===== config.mk =====
export PLATFORM = ihp-sg13g2
export DESIGN_NAME = div_seq
export DESIGN_NICKNAME = d
export VERILOG_FILES = /design/src/rtl/div_seq.sv
export SDC_FILE = /design/constraint.sdc
export NUM_CORES = 1
export LEC_CHECK = 0
export BUFFER_PORTS_ARGS = -buffer_cell sg13g2_buf_2
export CORE_ASPECT_RATIO = 0.6
export CORE_MARGIN = 24
export CORE_UTILIZATION = 55
export CTS_CLUSTER_SIZE = 5
export DETAILED_ROUTE_END_ITERATION = 10
export GPL_TIMING_DRIVEN = 0
export PLACE_DENSITY = 0.76
export SETUP_SLACK_MARGIN = 0.3
export SLEW_MARGIN = 20
export SYNTH_ARGS = -nofsm -noshare
export SYNTH_HDL_FRONTEND = slang
export SYNTH_SLANG_ARGS = --single-unit
export TNS_END_PERCENT = 20

===== constraint.sdc =====
create_clock -name clk_i -period 6.5 [get_ports clk_i]
set_input_delay 0.65 -clock clk_i [delete_from_list [all_inputs] [get_ports clk_i]]
set_output_delay 0.65 -clock clk_i [all_outputs]
set_load 0.01 [all_outputs]

===== src/rtl/div_seq.sv =====
// ---------------------------------------------------------------------------
// div_seq
//   Multicycle radix-2 restoring integer divider for the HI/LO unit.
//   Produces one quotient bit per clock. Latency is fixed at WIDTH+1 edges
//   from an accepted start for a nonzero divisor, and 1 edge for a zero
//   divisor. The latency does not depend on the operand values or on the
//   signed/unsigned mode.
//
// Ports
//   clk_i         clock; all state changes on the rising edge
//   reset_i       synchronous, active-high reset
//   start_i       operation request; only sampled while idle
//   div_signed_i  1 = two's-complement operands, 0 = unsigned
//   dividend_i    numerator, captured with start
//   divisor_i     denominator, captured with start
//   busy_o        operation in progress
//   done_o        one-cycle pulse; hi_o/lo_o hold the new results
//   div_zero_o    last operation had a zero divisor (held until next start)
//   hi_o          remainder (takes the sign of the dividend)
//   lo_o          quotient (truncated toward zero)
// ---------------------------------------------------------------------------
module div_seq #(
  parameter int WIDTH = 32
) (
  input  logic             clk_i,
  input  logic             reset_i,
  input  logic             start_i,
  input  logic             div_signed_i,
  input  logic [WIDTH-1:0] dividend_i,
  input  logic [WIDTH-1:0] divisor_i,
  output logic             busy_o,
  output logic             done_o,
  output logic             div_zero_o,
  output logic [WIDTH-1:0] hi_o,
  output logic [WIDTH-1:0] lo_o
);

  localparam int CNT_W = $clog2(WIDTH);

  typedef enum logic [1:0] {IDLE, CALC, FIX} state_t;

  state_t             state_q;
  logic [CNT_W-1:0]   cnt_q;
  // Partial remainder carries one extra bit so the shifted value can be
  // compared against the divisor magnitude without overflowing.
  logic [WIDTH:0]     rem_q;
  // Holds the dividend magnitude at start; quotient bits shift in from the
  // bottom while dividend bits leave from the top.
  logic [WIDTH-1:0]   quo_q;
  logic [WIDTH-1:0]   dvs_q;
  logic [WIDTH-1:0]   hi_q;
  logic [WIDTH-1:0]   lo_q;
  logic               neg_quo_q;
  logic               neg_rem_q;
  logic               zero_q;
  logic               busy_q;
  logic               done_q;
  logic               div_zero_q;

  logic               dvd_neg_d;
  logic               dvs_neg_d;
  logic [WIDTH-1:0]   dvd_mag_d;
  logic [WIDTH-1:0]   dvs_mag_d;
  logic [WIDTH:0]     shift_d;
  logic [WIDTH:0]     rem_d;
  logic [WIDTH-1:0]   quo_d;
  logic               ge_d;
  logic [WIDTH-1:0]   lo_d;
  logic [WIDTH-1:0]   hi_d;

  // The remainder never reaches the top bit after a step, so only the
  // low WIDTH bits are shifted back in.
  logic               unused_rem_msb;
  assign unused_rem_msb = rem_q[WIDTH];

  always_comb begin
    dvd_neg_d = div_signed_i & dividend_i[WIDTH-1];
    dvs_neg_d = div_signed_i & divisor_i[WIDTH-1];
    // The most-negative value maps onto itself, which is its correct
    // unsigned magnitude.
    dvd_mag_d = dvd_neg_d ? -dividend_i : dividend_i;
    dvs_mag_d = dvs_neg_d ? -divisor_i  : divisor_i;

    shift_d   = {rem_q[WIDTH-1:0], quo_q[WIDTH-1]};
    ge_d      = (shift_d >= {1'b0, dvs_q});
    rem_d     = ge_d ? (shift_d - {1'b0, dvs_q}) : shift_d;
    quo_d     = {quo_q[WIDTH-2:0], ge_d};

    lo_d      = neg_quo_q ? -quo_q : quo_q;
    hi_d      = neg_rem_q ? -rem_q[WIDTH-1:0] : rem_q[WIDTH-1:0];
  end

  always_ff @(posedge clk_i) begin
    if (reset_i) begin
      state_q    <= IDLE;
      cnt_q      <= '0;
      rem_q      <= '0;
      quo_q      <= '0;
      dvs_q      <= '0;
      hi_q       <= '0;
      lo_q       <= '0;
      neg_quo_q  <= 1'b0;
      neg_rem_q  <= 1'b0;
      zero_q     <= 1'b0;
      busy_q     <= 1'b0;
      done_q     <= 1'b0;
      div_zero_q <= 1'b0;
    end else begin
      done_q <= 1'b0;
      case (state_q)
        IDLE: begin
          if (start_i) begin
            div_zero_q <= 1'b0;
            busy_q     <= 1'b1;
            if (divisor_i == '0) begin
              // Preload the FIX stage so it emits all-ones / raw dividend
              // through the same path as a normal result.
              zero_q    <= 1'b1;
              rem_q     <= {1'b0, dividend_i};
              quo_q     <= '1;
              dvs_q     <= '0;
              neg_quo_q <= 1'b0;
              neg_rem_q <= 1'b0;
              state_q   <= FIX;
            end else begin
              zero_q    <= 1'b0;
              rem_q     <= '0;
              quo_q     <= dvd_mag_d;
              dvs_q     <= dvs_mag_d;
              neg_quo_q <= dvd_neg_d ^ dvs_neg_d;
              neg_rem_q <= dvd_neg_d;
              cnt_q     <= CNT_W'(WIDTH - 1);
              state_q   <= CALC;
            end
          end
        end
        CALC: begin
          rem_q <= rem_d;
          quo_q <= quo_d;
          if (cnt_q == '0) begin
            state_q <= FIX;
          end else begin
            cnt_q <= cnt_q - CNT_W'(1);
          end
        end
        FIX: begin
          lo_q       <= lo_d;
          hi_q       <= hi_d;
          div_zero_q <= zero_q;
          done_q     <= 1'b1;
          busy_q     <= 1'b0;
          state_q    <= IDLE;
        end
        default: begin
          state_q <= IDLE;
        end
      endcase
    end
  end

  assign busy_o     = busy_q;
  assign done_o     = done_q;
  assign div_zero_o = div_zero_q;
  assign hi_o       = hi_q;
  assign lo_o       = lo_q;

endmodule


==> results of run 1 <==
## worst min-delay path: cells and delay by family, from the launching register on
family / cells / cell delay [ns]
DFF: 1 / 0.17
and+or+nand+nor: 1 / 0.04
AOI/OAI and AO/OA: 1 / 0.04
## power by group
part | internal, mW | switching (mW) | total [mW]
registers | 1.64 | 0.0350 | 1.67
logic | 0.616 | 0.984 | 1.60
clock network | 0.737 | 0.374 | 1.11
## stage by stage
stage | std cells | util [%] | total power, mW | hold slack [ns] | worst slack, ns
floorplan | 1975 | - | 2.79 | 0.285 | 3.87
global placement | 2085 | 62.6 | 3.12 | 0.275 | 3.41
detailed placement | 2185 | 64.4 | 3.23 | 0.276 | 3.32
CTS | 2247 | 68.2 | 4.34 | 0.284 | 3.55
global route | 2247 | 68.2 | 4.58 | 0.296 | 3.24
finish | 2247 | 68.2 | 4.38 | 0.278 | 3.50
## metal layers
layer	wire (um)	global-route usage (%)
Metal5	1370	0.692
Metal3	33700	24.8
Metal2	28600	26.3
Metal4	3400	0.494
## registers in the layout, indices dropped and copies added (netlist names)
register,flops
busy_o,1
zero_q,1
neg_rem_q,1
state_q,2
rem_q,32
neg_quo_q,1
quo_q,32
done_o,1
dvs_q,32
div_zero_o,1
cnt_q,5
lo_o,32
hi_o,32
## layout by cell type (no fill, tap or decap), types with 11 or more instances in the layout
cell and instances:
buf_1 305, nor2_1 230, o21ai_1 176, dfrbpq_1 173, tiehi 173, a21oi_1 152
buf_2 144, xnor2_1 126, nand2_1 124, nor3_1 114, inv_1 84, a22oi_1 55
nor2b_1 46, xor2_1 42, nand2b_1 40, buf_8 38, a221oi_1 28, nand3_1 24
nor4_1 20, buf_16 18, nand4_1 17, and2_1 17, and3_1 16, or4_1 12
or2_1 12, a21o_1 12, or3_1 11
## worst max-delay path by stage
stage / to / slack [ns] / startpoint
after global placement: quo_q[31] / 3.41 / divisor_i[0]
after global routing: rem_q[9] / 3.24 / rem_q[0]
after CTS: rem_q[9] / 3.55 / rem_q[0]
after detailed placement: rem_q[0] / 3.32 / divisor_i[0]
after floorplan: rem_q[26] / 3.87 / divisor_i[0]
final: rem_q[28] / 3.50 / rem_q[24]
## layout make-up
| class | instances | area [sq um] | share of cell area (%) |
|---|---|---|---|
| tie | 173 | 1260 | 4.43 |
| inverter | 72 | 394 | 1.39 |
| timing repair buffer | 210 | 1720 | 6.08 |
| multi-input combinational | 1305 | 12800 | 45.3 |
| clock buffer | 49 | 1500 | 5.31 |
| sequential | 173 | 8480 | 29.9 |
| buffer | 252 | 2090 | 7.38 |
| clock inverter | 13 | 70.8 | 0.250 |
## kinds of logic after synthesis
family	after synthesis	synth area share, %
DFF	173	35.6
muxes	6	0.457
other	1	0.0305
buffers and inverters	324	10.4
and+or+nand+nor	708	25.9
AOI/OAI and AO/OA	423	17.4
xor gates and xnor gates	168	10.2
==> results by group, run 1 <==
Yosys
  – Post-synthesis sequential area ratio: 35.6%
  – Synth warn: 1
  – Largest area contributor in the netlist: dfrbpq_1
  – Synth Flop Type: dfrbpq_1
  – Synth top area share: 35.6%
  – Post-Synthesis Cells: 1803
  – Most instantiated cells after synthesis: 230 x nor2_1, 205 x buf_1, 176 x o21ai_1
  – Synthesized flop and latch total: 173
  – Mean Syn Cell Area: 13.2 sq um
  – Synth Cell Area: 23800 sq um
  – Area contributors post-synth: dfrbpq_1 36%, xnor2_1 7.7%, nor2_1 7.0%, o21ai_1 6.7%, buf_1 6.3%
  – Yosys cell types: 35
  – Count leader, synth: nor2_1

Detailed routing
  – Final WL: 67.1 mm
  – # DRC: 0
  – 1st-iter DRT viols: 1023
  – Via count: 13792
  – Wire length per cell: 29.8 um
  – TritonRoute pass-1 iters: 5
  – Post-route ant nets: 0
  – Vias per Instance: 6.14

Setup path
  – Flop2flop setup slack: 3.50 ns
  – Slowest stage delay, CP: 0.24 ns
  – Max FO, Critical Path: 8
  – Critical Path RT: 6.75 ns
  – CP most frequent cell: buf_1
  – Crit-path cells: buf_2 > buf_1 > xnor2_1 > nand4_1 > buf_1 > nor4_1 > nand4_1 > o21ai_1 > a21o_1 > buf_2 > o21ai_1 > buf_1 > nor2_1 > buf_2 > buf_1 > buf_2 > buf_1 > nand2_1 > a221oi_1 > a21oi_1
  – Worst Path Buf+Inv: 9
  – CP delay by family, top: buffers and inverters
  – Reg2reg path depth: 20
  – Reg2reg start: rem_q[24]
  – Reg2reg end: rem_q[28]
  – Critical path startpoint category: flop
  – CP endpoint kind: flop
  – Critical path's slowest cell: nor4_1
  – WP data arrival: 3.25 ns
  – CP Class: reg2reg
  – Worst path depth: 20

Finish
  – Nets: 2304
  – Final Cell Area: 28300 sq um
  – Filler cells: 2133
  – Ratio of cells with drive above 1 in the final layout: 9.57%
  – # diodes: 0
  – Layout area overhead: 19.1%

Placement
  – # port buffers: 110
  – DP Wirelength: 55.6 mm
  – DP Area: 26800 sq um
  – RD Place Congestion: 0.563

Timing
  – Period utilisation layout: 46.2%
  – Skew final: 0.0133 ns
  – Worst-margin pin slew: 0.367 ns
  – Max Fclk: 333 MHz
  – Max-fanout violation count: 1
  – Final Max Slew Viols: 0
  – Setup tns final: 0 ns
  – Final hold vios: 0
  – Final setup vio count: 0
  – RSZ-0062 raised after global routing: false
  – Relative slew slack: 85.4%
  – Fin crit period: 3.00 ns

Outcome
  – Status: finished, violations left
  – Failing checks: max-fanout violations

Clock network
  – CTS clk-pin slew, worst paths: 0.03 ns
  – Setup Buffers After CTS: 0
  – CTS tree: built
  – Clk Latency, worst-skew pair: 0.39 ns
  – Hold buffers post-CTS: 0
  – H-tree lvl count: 5
  – Clk sink count: 173
  – Clock root buffer: buf_8
  – Cts bufs inserted: 49
  – Clock tree buffer depth: 3
  – # resized after CTS: 0

Min path
  – Hold worst-path end: lo_o[28]
  – Hold path start: lo_o[28]
  – Hold crit path type: reg2reg
  – WHS Path Cells: 2

Global routing
  – Largest net degree at the start of global routing: 17
  – Antenna violations before repair: 0
  – Gr usage total: 13.1%
  – Congestion Overflow GR: 0
  – First-pass GRT wire length: 99.2 mm
  – Vias in the first global route: 13869

Floorplanning
  – Initial core utilization: 57.2%
  – DIE WIDTH: 317 um
  – Die Ht: 209 um
  – Io pins: 135
  – Well Taps: 0
  – Core area: 41600 sq um
  – Total die area: 66200 sq um
  – # rows: 41

Job
  – Maximum Capacitance Violations: 0

Power and ir drop
  – Leakage: 974 nW
  – Maximum vdd ir drop: 0.00889 V
  – PD cells: 155 nW/um^2
(Power assumes the default switching activity.)
==> run 2, diff against run 1 <==
ABC_AREA = 1   (was not set)
clock period = 2.97 ns   (was 6.5 ns; I/O delays follow)
==> results by group, run 2 <==
Yosys
  – Most instantiated cells after synthesis: 216 x nand2_1, 176 x a21oi_1, 173 x dfrbpq_1
  – Synth Flop Type: dfrbpq_1
  – Synth warn: 1
  – Synth top area share: 39.4%
  – Post-Synthesis Cells: 1513
  – Count leader, synth: nand2_1
  – Yosys cell types: 32
  – Area contributors post-synth: dfrbpq_1 39%, xnor2_1 7.7%, a21oi_1 7.4%, nand2_1 7.3%, o21ai_1 6.6%
  – Post-synthesis sequential area ratio: 39.4%
  – Synth Cell Area: 21500 sq um
  – Largest area contributor in the netlist: dfrbpq_1
  – Mean Syn Cell Area: 14.2 sq um
  – Synthesized flop and latch total: 173

Global routing
  – Vias in the first global route: 13301
  – Congestion Overflow GR: 0
  – GR Layer Usage Metal2: 31.2%
  – Antenna violations before repair: 0
  – Gr usage total: 14.5%
  – Largest net degree at the start of global routing: 17
  – GRT busiest layer: Metal2
  – Routing usage on Metal4: 1.37%
  – Grt Metal3 use: 25.6%
  – First-pass GRT wire length: 99.5 mm

Floorplanning
  – Io pins: 135
  – Initial core utilization: 57.3%
  – Die Ht: 201 um
  – Total die area: 61000 sq um
  – # rows: 39
  – DIE WIDTH: 303 um
  – Core area: 37600 sq um
  – Well Taps: 0

Finish
  – Commonest non-fill, non-tap cell in the layout: buf_1
  – Filler cells: 1350
  – Final Cell Area: 30600 sq um
  – Layout area overhead: 42.5%
  – Nets: 2482
  – # diodes: 0
  – Most frequent cells in the layout: 493 x buf_1, 211 x buf_2, 187 x nand2_1
  – Ratio of cells with drive above 1 in the final layout: 21.6%

Timing
  – Final hold vios: 0
  – Worst-margin pin slew: 0.357 ns
  – Final Max Slew Viols: 0
  – Fin crit period: 4.19 ns
  – Max Fclk: 239 MHz
  – Max-fanout violation count: 1
  – Relative slew slack: 85.8%
  – Skew final: 0.0121 ns
  – Fin worst setup slack: -1.22 ns
  – RSZ-0062 raised after global routing: true
  – Period utilisation layout: 141%
  – Final setup vio count: 95

Detailed routing
  – TritonRoute pass-1 iters: 5
  – 1st-iter DRT viols: 2229
  – Vias per Instance: 6.54
  – Wire length per cell: 34.0 um
  – Post-route ant nets: 0
  – Final WL: 82.5 mm
  – # DRC: 0
  – Via count: 15867

Clock network
  – Clock tree buffer depth: 3
  – H-tree lvl count: 5
  – Clock root buffer: buf_8
  – CTS clk-pin slew, worst paths: 0.03 ns
  – Cts bufs inserted: 49
  – CTS tree: built
  – Clk Latency, worst-skew pair: 0.39 ns
  – Clk sink count: 173

Min path
  – Hold crit path type: in2reg

Job
  – Maximum Capacitance Violations: 0

Setup path
  – Worst Path Buf+Inv: 53
  – CP Class: in2reg
  – Critical Path RT: 3.22 ns
  – Critical path startpoint category: input port
  – Slowest stage delay, CP: 0.11 ns
  – Critical path's slowest cell: nand3b_1
  – WP data arrival: 4.44 ns
  – CP most frequent cell: buf_1
  – CP delay by family, top: buffers and inverters
  – CP endpoint kind: flop
  – Max FO, Critical Path: 2

Placement
  – # port buffers: 133
  – RD Place Congestion: 0.535
  – DP Area: 24600 sq um
  – DP Wirelength: 48.7 mm

Power and ir drop
  – Leakage: 714 nW
  – Maximum vdd ir drop: 0.0135 V
  – PD cells: 374 nW/um^2
  – Total power: 11.5 mW

Outcome
  – Status: finished, violations left
  – Failing checks: max-fanout violations, negative setup slack
run 2: what timing repair did:
item	in CTS	in global routing
setup buffers	273	188
hold endpoints to repair	0	0
hold buffers	0	0
endpoints found under the setup margin	91	100
gates resized for setup	90	136
pin swaps	38	41
run 2: where the power goes:
group	internal, mW	switching (mW)
Sequential	3.75	0.269
Combinational	2.03	2.90
Clock	1.61	0.884
run 2: final timing paths:
kind / startpoint / to / slack, ns / cells past startpoint
worst max-delay path: divisor_i[1] / dvs_q[3] / -1.22 / 57
worst min-delay path: divisor_i[19] / dvs_q[19] / 0.15 / 3
worst max register to register: quo_q[1] / lo_o[3] / -1.04 / 50
worst min register to register: lo_o[25] / lo_o[25] / 0.31 / 2
run 2: area by class of cell:
cell class / instances / area [sq um] / share of cell area (%)
repair buffers: 678 / 5960 / 19.4
clock inverters: 13 / 70.8 / 0.231
tie cells: 173 / 1260 / 4.10
flip-flops and latches: 173 / 8490 / 27.7
multi-input cells: 1104 / 11200 / 36.4
inverters: 140 / 876 / 2.86
plain buffers: 95 / 1330 / 4.35
clock buffers: 49 / 1500 / 4.91
run 2: cell families (layout without fill, tap and decap cells):
group                     count (synthesis)  count (layout)  share of synthesized area [%]
DFF                                     173             173                           39.4
buffers and inverters                   235             975                           9.84
AOI/OAI and AO/OA                       483             483                           22.9
other                                     1             173                         0.0337
xor gates and xnor gates                141             141                           9.52
and+or+nand+nor                         480             480                           18.3
run 2: stage by stage:
stage	hold WS (ns)	setup WS, ns	std cells	TNS (ns)	util (%)
2_1_floorplan	0.277	0.0361	1685	0	-
3_3_place_gp	0.291	-0.634	1818	-39.34	63.8
3_5_place_dp	0.297	-1.11	1902	-64.87	65.4
4_1_cts	0.101	-0.359	2237	-10.21	76.4
5_1_grt	0.121	-1.41	2425	-67.67	81.6
6_report	0.149	-1.22	2425	-50.99	81.6
run 2: layer usage:
| layer | wire length (um) | vias up |
|---|---|---|
| Metal3 | 35900 | 1744 |
| Metal2 | 31600 | 7102 |
| Metal1 | - | 6794 |
| Metal4 | 12700 | 227 |
| Metal5 | 2220 | - |
run 2: tightest hold or removal path: stages:
cell and delay [ns]:
buf_2 0.06, xnor2_1 0.08, a21oi_1 0.05
==> run 3, diff against run 2 <==
CORE_ASPECT_RATIO = 2   (was 0.6)
==> results by group, run 3 (synthesis gave the netlist of run 2 again) <==
Finish
  – Layout area overhead: 30.5%
  – Ratio of cells with drive above 1 in the final layout: 21.4%
  – Filler cells: 1847
  – Commonest non-fill, non-tap cell in the layout: buf_1
  – # diodes: 0
  – Final Cell Area: 28100 sq um
  – Final std cells w/o fill: 2116
  – Nets: 2173
  – Most frequent cells in the layout: 247 x buf_1, 190 x nand2_1, 173 x tiehi

Floorplanning
  – Die Ht: 328 um
  – DIE WIDTH: 188 um
  – Io pins: 135
  – Total die area: 61600 sq um
  – # rows: 73
  – Core area: 38500 sq um
  – Well Taps: 0
  – Initial core utilization: 55.8%

Placement
  – DP Wirelength: 46.4 mm
  – RD Place Congestion: 0.535
  – Placed Cells: 1900
  – DP Area: 24600 sq um
  – # port buffers: 133

Detailed routing
  – DR WL Metal3: 21.1 mm
  – # DRC: 0
  – Vias per Instance: 6.02
  – TritonRoute pass-1 iters: 5
  – Metal4 routed WL: 7.96 mm
  – Post-route ant nets: 0
  – WL Metal2: 31.0 mm
  – 1st-iter DRT viols: 1021
  – Via count: 12733
  – Wire length per cell: 28.4 um
  – Final WL: 60.1 mm

Global routing
  – Vias in the first global route: 11580
  – Antenna violations before repair: 0
  – Largest net degree at the start of global routing: 17
  – Congestion Overflow GR: 0
  – First-pass GRT wire length: 86.5 mm
  – Gr usage total: 12.7%

Min path
  – Hold crit path type: in2reg
  – Hold worst-path end: cnt_q[4]
  – Hold path start: reset_i
  – WHS Path Cells: 2

Timing
  – Final Max Slew Viols: 0
  – Final setup vio count: 80
  – Fin worst setup slack: -0.814 ns
  – Period utilisation layout: 127%
  – Worst-margin pin slew: 0.342 ns
  – Max Fclk: 264 MHz
  – Fin crit period: 3.78 ns
  – Skew final: 0.00916 ns
  – Max-fanout violation count: 1
  – RSZ-0062 raised after global routing: true
  – Final hold vios: 0
  – Setup tns final: -21.53 ns
  – Relative slew slack: 86.4%

Setup path
  – Reg2reg end: rem_q[9]
  – Critical path startpoint category: input port
  – Worst Path Buf+Inv: 41
  – CP Class: in2reg
  – Reg2reg path depth: 35
  – Slowest stage delay, CP: 0.16 ns
  – Reg2reg start: rem_q[1]
  – CP delay by family, top: buffers and inverters
  – CP most frequent cell: buf_1
  – WP data arrival: 4.03 ns
  – Flop2flop setup slack: -0.18 ns
  – Critical Path RT: 3.22 ns
  – Max FO, Critical Path: 2
  – CP endpoint kind: flop
  – Critical path's slowest cell: nand3b_1

Outcome
  – Failing checks: max-fanout violations, negative setup slack
  – Status: finished, violations left

Clock network
  – Clk sink count: 173
  – Clock tree buffer depth: 3
  – CTS tree: built
  – Clock root buffer: buf_8
  – Cts bufs inserted: 49
  – H-tree lvl count: 5
  – Hold buffers post-CTS: 0
  – CTS clk-pin slew, worst paths: 0.03 ns
  – Clk Latency, worst-skew pair: 0.38 ns

Power and ir drop
  – PD cells: 359 nW/um^2
  – Maximum vdd ir drop: 0.00965 V
  – Total power: 10.1 mW
  – Leakage: 845 nW

Job
  – Maximum Capacitance Violations: 0
## run 3: cell count changes in the layout (fill, tap and decap cells not counted), sizes merged
cell  previous run  this run
buf            822       513
## run 3: per-layer routing
metal | GRT usage, % | up-vias | share of wire (%)
Metal5 | 0 | - | 0.087
Metal4 | 2.50 | 17 | 13
Metal2 | 35.4 | 5734 | 51
Metal3 | 15.5 | 792 | 35
Metal1 | - | 6190 | -
## run 3: repair_timing
item                       CTS  global route
pin swaps                   45            59
setup buffers              141            11
gates cloned                 0             0
setup endpoints to repair   90            97
gates resized for setup     90            54
## run 3: worst max-delay path by stage
stage                             from   endpoint  slack, ns  cells after the start
after floorplan           divisor_i[1]   rem_q[1]       0.04                     32
after global placement    divisor_i[1]  rem_q[20]      -0.70                     33
after detailed placement  divisor_i[1]  quo_q[24]      -1.09                     36
after CTS                 divisor_i[0]  dvs_q[19]      -0.30                     48
after global routing      divisor_i[0]  dvs_q[11]      -0.95                     49
final                     divisor_i[0]  dvs_q[11]      -0.81                     49
## run 3: final cells by class
class | instances | area (sq um) | area share, %
Buffer | 95 | 1320 | 4.72
Tie cell | 173 | 1260 | 4.47
Inverter | 140 | 860 | 3.06
Sequential cell | 173 | 8480 | 30.2
Clock inverter | 13 | 70.8 | 0.252
Multi-Input combinational cell | 1104 | 11100 | 39.7
Clock buffer | 49 | 1500 | 5.36
Timing Repair Buffer | 369 | 3440 | 12.3
## run 3: where the power goes
group / switching [mW] / internal, mW
clock: 0.792 / 1.61
sequential: 0.235 / 3.75
combinational: 2.14 / 1.55
total: 3.17 / 6.91
## run 3: metrics by stage
step                      worst slack [ns]  utilization [%]  hold WS, ns
after floorplan                     0.0361                -        0.277
after global placement              -0.699             62.2        0.290
after detailed placement             -1.09             63.7        0.292
after CTS                           -0.298             72.0       0.0195
after global routing                -0.953             72.9      0.00805
final                               -0.814             72.9       0.0413
